`src/rtl/seq_detector_param.sv`:
```
// Parameterised serial pattern detector with runtime-loadable pattern and overlap control.
// Define SEQ_DET_COUNT_EN to build the saturating match counter; otherwise count is tied to 0.
module seq_detector_param #(
    parameter int             N               = 4,
    parameter logic [N-1:0]   DEFAULT_PATTERN = 4'b1011,
    parameter int             CNT_W           = 8
) (
    input  logic             clk,
    input  logic             rst,
    input  logic             en,
    input  logic             w,
    input  logic             load,
    input  logic [N-1:0]     pat_in,
    input  logic             overlap,
    output logic             z,
    output logic [CNT_W-1:0] count
);

    localparam int             FW       = $clog2(N);
    localparam logic [FW-1:0]  FILL_MAX = FW'(N - 1);

    logic [N-2:0]  history;
    logic [FW-1:0] fill;
    logic [N-1:0]  pattern;
    logic [N-1:0]  window;
    logic          match;

    // The newest bit sits in the LSB, so the oldest bit lines up with the pattern MSB.
    always_comb begin
        window = {history, w};
        match  = (fill == FILL_MAX) && (window == pattern);
    end

    always_ff @(posedge clk) begin
        if (rst) begin
            z       <= 1'b0;
            history <= '0;
            fill    <= '0;
            pattern <= DEFAULT_PATTERN;
        end else if (load) begin
            z       <= 1'b0;
            history <= '0;
            fill    <= '0;
            pattern <= pat_in;
        end else if (en) begin
            z <= match;
            if (match && !overlap) begin
                history <= '0;
                fill    <= '0;
            end else begin
                history <= window[N-2:0];
                if (fill != FILL_MAX) begin
                    fill <= fill + 1'b1;
                end
            end
        end else begin
            z <= 1'b0;
        end
    end

`ifdef SEQ_DET_COUNT_EN
    logic [CNT_W-1:0] cnt;

    always_ff @(posedge clk) begin
        if (rst || load) begin
            cnt <= '0;
        end else if (en && match && (cnt != {CNT_W{1'b1}})) begin
            cnt <= cnt + 1'b1;
        end
    end

    assign count = cnt;
`else
    assign count = '0;
`endif

endmodule
```
`config.mk`:
```
export PLATFORM = asap7
export DESIGN_NAME = seq_detector_param
export DESIGN_NICKNAME = d
export VERILOG_FILES = /design/src/rtl/seq_detector_param.sv
export SDC_FILE = /design/constraint.sdc
export NUM_CORES = 1
export LEC_CHECK = 0
export BUFFER_PORTS_ARGS = -buffer_cell BUFx2_ASAP7_75t_R
export CAP_MARGIN = 25
export CELL_PAD_IN_SITES_DETAIL_PLACEMENT = 2
export CELL_PAD_IN_SITES_GLOBAL_PLACEMENT = 2
export CORE_ASPECT_RATIO = 0.9
export CORE_MARGIN = 2
export CORE_UTILIZATION = 30
export CORNER = BC
export DETAILED_ROUTE_END_ITERATION = 8
export PLACE_DENSITY_LB_ADDON = 0.12
export SLEW_MARGIN = 0
export SYNTH_ARGS = -nofsm -noshare
export SYNTH_HDL_FRONTEND = slang
export SYNTH_SLANG_ARGS = --single-unit
```
`constraint.sdc`:
```
# times in ps, capacitances in fF
create_clock -name clk -period 170 [get_ports clk]
set_input_delay 34 -clock clk [delete_from_list [all_inputs] [get_ports clk]]
set_output_delay 34 -clock clk [all_outputs]
set_load 1 [all_outputs]
```
==> parameters.txt, run 1 <==
Parameter                              Value

Route
  WL M3 ... 55 µm
  Wl on M2 ... about 65 µm
  Final ANT Viol Nets ... 0
  DRC viols ... 0
  Avg Vias per Cell ... 4.54
  Via count of the routed design ... around 490
  Total length of routed M4 wires ... about 22 µm
  WL per Instance ... between 1 and 1.5 µm
  Drt first pass iters ... 2
  Wire length after detailed routing ... 153 µm
  Drt first-iter violations ... 3

Synthesis
  Seq/Total Area, Yosys ... 38.1%
  Share of the synthesized area in the top cell type ... 38.1%
  Area of the mapped netlist ... between 7 and 8 µm²
  Leading area contributor after synthesis ... DFFHQNx1_ASAP7_75t_R
  Synthesized area per cell ... approximately 0.13 µm²
  FF+latch count, synth ... 10
  Primary FF master, synth ... DFFHQNx1_ASAP7_75t_R
  Total number of yosys warnings ... 1
  Synth top area cells ... DFFHQNx1_ASAP7_75t_R, BUFx2_ASAP7_75t_R, NAND2x1_ASAP7_75t_R
  Async set or reset register ratio after synthesis ... 0%
  Post-synthesis cell count ... 61
  Distinct cell type count after synthesis ... 17

Floorplan
  Height of the die ... 8.79 µm
  Area of the placeable core ... 24.0 µm²
  Chip width ... approximately 9.3 µm
  I/O pin total ... 19
  FP Rows ... 17
  Starting density of the core ... a little under a third
  Die Footprint ... just over 80 µm²

GRT
  Overall overflow remaining after global route ... 0
  Global-route wire length before repair ... ~240 µm
  Maximum number of pins on one net before global-route repair ... 9
  Vias in the first global route ... between 500 and 600
  Total GRT Usage ... under 10%

Clock network
  Post-CTS Repair Setup Buffers ... 0
  Number of buffers on the longest clock path ... 2
  Clk root buf ... BUFx2_ASAP7_75t_R
  Hold_buf cts ... 0
  Clock-pin slew of the registers on the worst-case setup and hold paths ... approximately 16 ps
  # H-tree levels ... 1
  CTS tree ... built
  Clock latency at the later pin of the worst-skew pair ... ~29 ps
  TritonCTS Buffers ... 3
  Gates resized, CTS repair ... 0
  Sinks on Clock Net ... 10

STA
  Final min period ... between 100 and 150 ps
  Slew margin rel. ... 85.3%
  Unrepaired setup endpoints after global routing ... no
  Achievable frequency ... around 7.2 GHz
  Worst setup skew after layout ... around 0.65 ps
  Setup TNS ... 0 ps
  Final Cycle Share ... approximately four fifths
  Finish-stage setup viols ... 0
  Measured slew at the worst slew-check pin ... around 47 ps
  Pins over their slew limit ... 0
  Fin. Hold Viols ... 0

Placed design
  Placed instance area ... between 9 and 10 µm²
  Number of input and output port buffers inserted ... 10
  Routability congestion estimate from global placement ... about 0.48
  HPWL Detailed ... approximately 140 µm

Power and ir drop
  Power per standard cell area ... ~20,000 nW/µm²
  Static leakage ... approximately 5.1 nW
  Worst VDD drop ... 5.47 mV

Outcome
  Result of the run ... complete, no violations

Setup path
  Setup Crit Path Kind ... reg2reg
  Standard cell with the maximum stage delay on the critical path ... DFFHQNx1_ASAP7_75t_R
  CP Max Fanout ... 5
  Data arrival time of the critical path ... approximately 170 ps
  Critical path, cell by cell ... XOR2x2 -> AO211x2 -> OR3x1 -> OA211x2
  Endpoint type of the worst setup path ... flop
  Register-to-Register Path Depth ... 4
  Worst setup SP type ... flop
  Required time at the endpoint of the critical path ... ~200 ps
  Delay of the slowest cell on the worst path ... 43 ps

Finish
  Final Core Density ... a little under 40%
  Most common library cell in the layout ignoring fill and taps ... BUFx2_ASAP7_75t_R
  Area of all placed cells without fillers ... 9.36 µm²
  Share of final-layout standard cells stronger than drive strength 1 ... 37.0%
  Nets@finish ... 84
  Antenna cells ... 0
  Layout Area Growth over Synthesis ... 22.3%
  Most used cells in the layout excluding fill and tap cells ... BUFx2_ASAP7_75t_R, DFFHQNx1_ASAP7_75t_R, INVx1_ASAP7_75t_R

Min path
  Number of cells on the worst hold path ... 2
  Worst min-delay path class ... in2reg

Job
  Max Cap Viol ... 0
-- Yosys cell counts, types with 2 or more instances --
master and n:
DFFHQNx1_ASAP7_75t_R 10, BUFx2_ASAP7_75t_R 9, INVx1_ASAP7_75t_R 9, NAND2x1_ASAP7_75t_R 6
AO21x1_ASAP7_75t_R 4, AO32x1_ASAP7_75t_R 4, OR2x2_ASAP7_75t_R 4, AND2x2_ASAP7_75t_R 2
AO211x2_ASAP7_75t_R 2, NOR2x1_ASAP7_75t_R 2, OA211x2_ASAP7_75t_R 2, XOR2x2_ASAP7_75t_R 2
-- sequential cells by signal, indices dropped and copies added (netlist names) --
name,flops
fill,2
history,3
pattern,4
z,1
-- kinds of logic (layout without fill, tap and decap cells) --
logic type	after synthesis	after routing	share of synthesized area, %
buf+inv	18	23	13.7
simple gates	16	16	19.2
compound gates	12	12	19.8
flops	10	10	38.1
xor+xnor	4	4	8.57
other cells	1	8	0.571
-- path summary, 6_finish.rpt --
check	start	slack [ps]	end
min reg2reg	pattern[1]	48	pattern[1]
max reg2reg	history[2]	32	fill[1]
min	rst	21	pattern[3]
max	history[2]	32	fill[1]
-- cell type report --
class / instances / area [µm²]
well taps: 34 / 0.991
clock buffers: 4 / 0.335
tie cells: 8 / 0.350
flip-flops and latches: 10 / 2.92
multi-input cells: 32 / 3.65
inverters: 9 / 0.394
fillers: 161 / 14.7
repair buffers: 10 / 0.729
-- layer usage --
layer	up-vias	global-route usage [%]	share of wire, %
M7	-	0	0
M6	0	0	0
M5	0	1.75	7.2
M4	10	2.37	14
M3	28	3.52	36
M2	244	4.87	42
M1	204	-	-
-- report_power, final --
group | internal [mW] | leakage [nW] | switching, mW
logic | 0.0132 | 3.36 | 0.0120
clock network | 0.0378 | 0.217 | 0.0331
registers | 0.0920 | 1.55 | 0.00286
total | 0.143 | 5.13 | 0.0479
-- worst max-delay path: cells and delay by family, from the launching register on --
| family | cells | cell delay, ps |
|---|---|---|
| simple gates | 1 | 27 |
| flops | 1 | 43 |
| xor+xnor | 1 | 24 |
| compound gates | 2 | 43 |
-- through the flow --
step                      power, mW  hold slack [ps]  worst slack [ps]  cells
after floorplan               0.120             36.0              31.4     68
after global placement        0.123             48.1              24.9    103
after detailed placement      0.123             48.8              23.0    103
after CTS                     0.192             20.9              30.8    107
after global routing          0.197             20.7              28.4    107
final                         0.191             21.5              31.9    107
Note: power is estimated with default switching activity, not from simulation.
==> inputs of run 2 (changes only) <==
clock period = 130 ps   (was 170 ps; I/O delays follow)
==> run 2 against run 1 <==
Against the previous run:
- the run now ends with setup timing unresolved
- via count rose by 9.5%
- first-iteration DRC count rose to 3.3 times the previous value
- count of clock-buffer cells in the layout shrank 1
- clock power decreased by 3.9%
- critical path depth did not move
- final cell count grew 11%
- die area unchanged
- final area up 11%
- utilization increased by 4.2 points
- sequential power grew 31%
- register-to-register slack lost 38 ps
==> parameters.txt, run 2 (synthesized netlist as in run 1, its figures left out) <==
Parameter                              Value

Outcome
  Result of the run ... finished, violations left
  Failing checks ... setup timing

Setup path
  Critical Path Sink ... fill[1]
  FF-to-FF setup slack ... -6 ps (-38 ps)
  Standard cell with the maximum stage delay on the critical path ... DFFHQNx1_ASAP7_75t_R
  Setup Crit Path Kind ... reg2reg
  Register-to-Register Path Depth ... 4 (unchanged)
  Worst setup SP type ... flop
  Endpoint type of the worst setup path ... flop
  Origin of the critical flop-to-flop path ... history[0]
  Reg2reg end ... fill[1]
  Required time at the endpoint of the critical path ... 152 ps (-48 ps)
  Delay of the slowest cell on the worst path ... 41 ps (-2 ps)
  Data arrival time of the critical path ... 157 ps (-11 ps)
  CP Max Fanout ... 5 (unchanged)
  Worst setup path start ... history[0]
  Critical path, cell by cell ... XOR2x2 -> AO211x2 -> OR3x1 -> OA211x2

STA
  Final Cycle Share ... 105% (+23 points)
  Worst path setup slack after routing ... -5.89 ps (-37.8 ps)
  Fin. Hold Viols ... 0 (unchanged)
  Final min period ... 136 ps (-2.22 ps)
  Measured slew at the worst slew-check pin ... 47.9 ps (+0.790 ps)
  Worst setup skew after layout ... 1.43 ps (+0.782 ps)
  Finish-stage setup viols ... 5 (+5)
  Pins over their slew limit ... 0 (unchanged)
  Slew margin rel. ... 85.0% (-0.25 points)
  Achievable frequency ... 7.36 GHz (+1.6%)
  Unrepaired setup endpoints after global routing ... yes

GRT
  Maximum number of pins on one net before global-route repair ... 9 (unchanged)
  Overall overflow remaining after global route ... 0 (unchanged)
  Total GRT Usage ... 2.55% (+0.077 points)
  Vias in the first global route ... 575 (+13%)
  Global-route wire length before repair ... 260 µm (+7.0%)

Route
  Via count of the routed design ... 532 (+9.5%)
  WL per Instance ... 1.32 µm (-7.7%)
  Wire length after detailed routing ... 157 µm (+2.6%)
  DRC viols ... 0 (unchanged)
  Drt first pass iters ... 2 (unchanged)
  Drt first-iter violations ... 10 (+7)
  Final ANT Viol Nets ... 0 (unchanged)
  Avg Vias per Cell ... 4.47 (-1.6%)

Clock network
  Number of buffers on the longest clock path ... 2 (unchanged)
  Clk root buf ... BUFx2_ASAP7_75t_R
  Gates resized, CTS repair ... 0 (unchanged)
  Sinks on Clock Net ... 10 (unchanged)
  # H-tree levels ... 1 (unchanged)
  Clock latency at the later pin of the worst-skew pair ... 29 ps (about the same)
  Clock-pin slew of the registers on the worst-case setup and hold paths ... 13 ps (-3 ps)
  CTS tree ... built
  Hold_buf cts ... 0 (unchanged)
  TritonCTS Buffers ... 3 (unchanged)

Placed design
  Number of input and output port buffers inserted ... 10 (unchanged)
  Routability congestion estimate from global placement ... 0.481 (+0.42%)
  Post-placement setup slack ... -10.5 ps (-33.5 ps)
  HPWL Detailed ... 138 µm (+1.8%)

Finish
  Largest register FFs ... 4 (unchanged)
  Nets@finish ... 97 (+15%)
  Number of fillers in the final layout ... 166 (+3.1%)
  Share of final-layout standard cells stronger than drive strength 1 ... 45.9% (+8.9 points)
  Leading registers by flop count ... pattern: 4 flops, history: 3 flops, fill: 2 flops
  Antenna cells ... 0 (unchanged)
  Layout Area Growth over Synthesis ... 35.6%
  Register bank with the most flops ... pattern
  Most used cells in the layout excluding fill and tap cells ... BUFx2_ASAP7_75t_R, BUFx3_ASAP7_75t_R, DFFHQNx1_ASAP7_75t_R

Power and ir drop
  Static leakage ... 6.43 nW (+25%)
  Worst VDD drop ... 5.11 mV (-6.7%)
  Pwr Total ... 234 µW (+23%)
  Power per standard cell area ... 22,600 nW/µm² (+11%)

Floorplan
  I/O pin total ... 19 (unchanged)
  Area of the placeable core ... 24.0 µm² (unchanged)
  Die Footprint ... 82.0 µm² (unchanged)
  FP Rows ... 17 (unchanged)
  Chip width ... 9.32 µm (unchanged)
  Height of the die ... 8.79 µm (unchanged)
  Starting density of the core ... 31.8% (unchanged)

Min path
  Worst min-delay path class ... in2reg

Job
  Max Cap Viol ... 0 (unchanged)
[run 2: worst min-delay path by stage]
| stage | slack [ps] | start | to | depth (start not counted) |
|---|---|---|---|---|
| after floorplan | 28 | rst | pattern[0] | 1 |
| after global placement | 46 | rst | pattern[1] | 2 |
| after detailed placement | 46 | rst | pattern[1] | 2 |
| after CTS | 14 | rst | pattern[1] | 2 |
| after global routing | 14 | rst | pattern[1] | 2 |
| final | 14 | rst | pattern[1] | 2 |
[run 2: final cells by class]
| type | instances | area, µm² | area share (%) |
|---|---|---|---|
| clock buffers | 3 | 0.219 | 2.11 |
| inverters | 9 | 0.394 | 3.79 |
| multi-input cells | 32 | 3.65 | 35.1 |
| flip-flops and latches | 10 | 2.92 | 28.1 |
| well taps | 34 | 0.991 | 9.55 |
| tie cells | 8 | 0.350 | 3.37 |
| repair buffers | 23 | 1.87 | 18.0 |
[run 2: routing by layer]
layer	wire length (µm)	track usage, %	vias to the layer above
M1	-	-	229
M2	62	4.62	270
M3	65	4.39	22
M4	22	2.71	11
M5	7	1.00	0
M6	0	0	0
M7	0	0	-
[run 2: repair_timing]
| item | CTS | global route |
|---|---|---|
| endpoints found under the setup margin | 5 | 5 |
| setup buffers | 2 | 1 |
| pin swaps | 0 | 4 |
[run 2: through the flow]
stage               setup TNS (ps)  hold WS, ps  util (%)  instance area (µm²)  cells
floorplan                    -31.3         28.0         -                 7.96     68
global placement             -41.0         46.0      41.2                 9.90    113
detailed placement           -45.3         46.3      41.2                 9.90    113
CTS                          -22.4         13.8      42.8                 10.3    118
global route                 -39.1         13.5      43.2                 10.4    119
finish                       -22.6         13.8      43.2                 10.4    119
[run 2: critical path: cells and delay by family, from the launching register on]
kind	cells	cell delay, ps
xor+xnor	1	27
flops	1	41
compound gates	2	41
simple gates	1	19
[run 2: power breakdown]
| part | total, mW | switching, mW | leakage, nW | internal, mW |
|---|---|---|---|---|
| registers | 0.124 | 0.00307 | 1.55 | 0.121 |
| clock network | 0.0681 | 0.0371 | 0.130 | 0.0311 |
| logic | 0.0425 | 0.0182 | 4.75 | 0.0243 |
==> inputs of run 3 (changes only) <==
CORE_UTILIZATION = 27   (was 30)
clock period = 115 ps   (was 130 ps; I/O delays follow)
==> run 3 against run 2 <==
Against the previous run:
- the run still ends with setup timing unresolved
- final area increased by 2.5%
- sequential share of layout area decreased by 0.69 points
- die area increased by 6.1%
- critical endpoint unchanged
- largest cell class unchanged
==> parameters.txt, run 3 (synthesized netlist as in run 1, its figures left out) <==
Parameter                              Value

Setup path
  Worst setup SP type ... flop
  Worst setup path start ... pattern[1]
  Setup Crit Path Kind ... reg2reg
  Crit-path leading delay family ... flip-flops
  Standard cell with the maximum stage delay on the critical path ... DFFHQNx1_ASAP7_75t_R
  Origin of the critical flop-to-flop path ... pattern[1]
  Endpoint type of the worst setup path ... flop
  Reg2reg end ... fill[1]
  Buffer and inverter count on the worst path ... 0 (unchanged)
  Data arrival time of the critical path ... 158 ps (about the same)
  CP Max Fanout ... 5 (unchanged)
  FF-to-FF setup slack ... -21 ps (-15 ps)
  Critical path, cell by cell ... XOR2x2 -> AO211x2 -> OR3x1 -> OA211x2
  Required time at the endpoint of the critical path ... 137 ps (-14 ps)
  Delay of the slowest cell on the worst path ... 41 ps (about the same)
  Register-to-Register Path Depth ... 4 (unchanged)

Clock network
  Sinks on Clock Net ... 10 (unchanged)
  CTS tree ... built
  Clk root buf ... BUFx2_ASAP7_75t_R
  Clock-pin slew of the registers on the worst-case setup and hold paths ... 15 ps (about the same)
  Number of buffers on the longest clock path ... 2 (unchanged)
  TritonCTS Buffers ... 3 (unchanged)
  # H-tree levels ... 1 (unchanged)
  Clock latency at the later pin of the worst-skew pair ... 29 ps (about the same)
  Gates resized, CTS repair ... 0 (unchanged)

Power and ir drop
  Portion of total power attributed to sequential cells ... 47.7% (-5.1 points)
  Static leakage ... 6.49 nW (+1.0%)
  Internal cell power ... 221 µW (+25%)
  Power per standard cell area ... 27,500 nW/µm² (+22%)
  Worst VDD drop ... 11.8 mV (+130%)
  Sw frac ... 24.6% (-0.35 points)
  Clock group share of total power ... 35.4% (+6.3 points)
  Combinational Power Share ... 16.9% (-1.2 points)
  Net switching power ... 71.8 µW (+23%)

Finish
  Layout Area Growth over Synthesis ... 39.1%
  Final Core Density ... 39.8% (-3.4 points)
  Largest register FFs ... 4 (unchanged)
  Most common library cell in the layout ignoring fill and taps ... BUFx3_ASAP7_75t_R
  Share of final-layout standard cells stronger than drive strength 1 ... 47.1% (+1.2 points)
  Antenna cells ... 0 (unchanged)
  Area of all placed cells without fillers ... 10.6 µm² (+2.5%)
  Nets@finish ... 98 (+1.0%)
  Register bank with the most flops ... pattern
  Most used cells in the layout excluding fill and tap cells ... BUFx3_ASAP7_75t_R, BUFx2_ASAP7_75t_R, DFFHQNx1_ASAP7_75t_R
  Leading registers by flop count ... pattern: 4 flops, history: 3 flops, fill: 2 flops

STA
  Measured slew at the worst slew-check pin ... 47.6 ps (-0.239 ps)
  Final Cycle Share ... 118% (+13 points)
  Finish-stage setup viols ... 5 (unchanged)
  Worst setup skew after layout ... 1.08 ps (-0.348 ps)
  Fin. Hold Viols ... 0 (unchanged)
  Unrepaired setup endpoints after global routing ... yes
  Slew margin rel. ... 85.1% (about the same)
  Final min period ... 136 ps (-0.378 ps)
  Worst path setup slack after routing ... -20.5 ps (-14.6 ps)
  Achievable frequency ... 7.38 GHz (+0.28%)
  Pins over their slew limit ... 0 (unchanged)

Placed design
  Routability congestion estimate from global placement ... 0.476 (-1.1%)
  Number of input and output port buffers inserted ... 10 (unchanged)
  Placed instance area ... 10.1 µm² (+2.4%)
  HPWL Detailed ... 142 µm (+3.0%)

Route
  Drt first pass iters ... 1 (-1)
  Avg Vias per Cell ... 4.60 (+2.9%)
  Via count of the routed design ... 566 (+6.4%)
  WL per Instance ... 1.33 µm (+1.1%)
  DRC viols ... 0 (unchanged)
  Wire length after detailed routing ... 164 µm (+4.5%)
  Drt first-iter violations ... 0 (-10)
  Final ANT Viol Nets ... 0 (unchanged)

Floorplan
  Height of the die ... 9.05 µm (+2.9%)
  Die Footprint ... 87.0 µm² (+6.1%)
  Starting density of the core ... 28.6% (-3.2 points)
  I/O pin total ... 19 (unchanged)
  FP Rows ... 18 (+1)
  Area of the placeable core ... 26.8 µm² (+11%)
  Chip width ... 9.61 µm (+3.1%)

Min path
  Worst min-delay path class ... in2reg
  Endpoint, Worst Hold ... pattern[2]
  Number of cells on the worst hold path ... 2 (unchanged)
  Hold Crit Start ... pat_in[2]

GRT
  Global-route wire length before repair ... 276 µm (+6.2%)
  Overall overflow remaining after global route ... 0 (unchanged)
  Vias in the first global route ... 572 (-0.52%)
  Maximum number of pins on one net before global-route repair ... 9 (unchanged)
  Total GRT Usage ... 2.57% (+0.017 points)

Outcome
  Failing checks ... setup timing
  Result of the run ... finished, violations left

Job
  Max Cap Viol ... 0 (unchanged)
run 3: area by class of cell:
type	count	area [µm²]
clock buffers	4	0.335
inverters	9	0.394
multi-input cells	32	3.65
fillers	181	16.1
flip-flops and latches	10	2.92
well taps	36	1.05
tie cells	8	0.350
repair buffers	24	1.95
run 3: power by group through the flow:
stage | clock (mW) | combinational, mW | sequential (mW)
floorplan | 0 | 0.0332 | 0.144
global placement | 0 | 0.0468 | 0.144
finish | 0.104 | 0.0494 | 0.139
detailed placement | 0 | 0.0472 | 0.144
CTS | 0.105 | 0.0484 | 0.140
global route | 0.110 | 0.0526 | 0.140
run 3: worst max-delay path by stage:
stage	depth (start not counted)	end
2_1_floorplan	4	fill[1]
3_3_place_gp	4	fill[1]
3_5_place_dp	4	fill[1]
4_1_cts	4	fill[1]
5_1_grt	4	fill[1]
6_report	4	fill[1]
run 3: routing by layer:
metal / track usage, % / wire length (µm) / vias up / share of wire (%)
M7: 0 / 0 / - / 0
M3: 5.13 / 78 / 30 / 48
M5: 0.781 / 11 / 0 / 6.7
M1: - / - / 232 / -
M6: 0 / 0 / 0 / 0
M4: 2.19 / 18 / 12 / 11
M2: 4.51 / 56 / 292 / 34
run 3: stage by stage:
step / power, mW / setup WS [ps] / setup TNS [ps] / std cells / hold slack, ps
5_1_grt: 0.302 / -24.0 / -117 / 123 / 11.5
6_report: 0.292 / -20.5 / -97.2 / 123 / 12.7
3_3_place_gp: 0.191 / -24.1 / -112 / 117 / 45.3
2_1_floorplan: 0.177 / -22.4 / -106 / 68 / 25.0
4_1_cts: 0.293 / -19.4 / -91.6 / 122 / 12.4
3_5_place_dp: 0.191 / -24.8 / -116 / 117 / 45.4
run 3: what timing repair did:
| item | in CTS | in global routing |
|---|---|---|
| setup buffers | 1 | 1 |
| setup endpoints to repair | 5 | 5 |
| hold buffers | 0 | 0 |
| pin swaps | 1 | 3 |
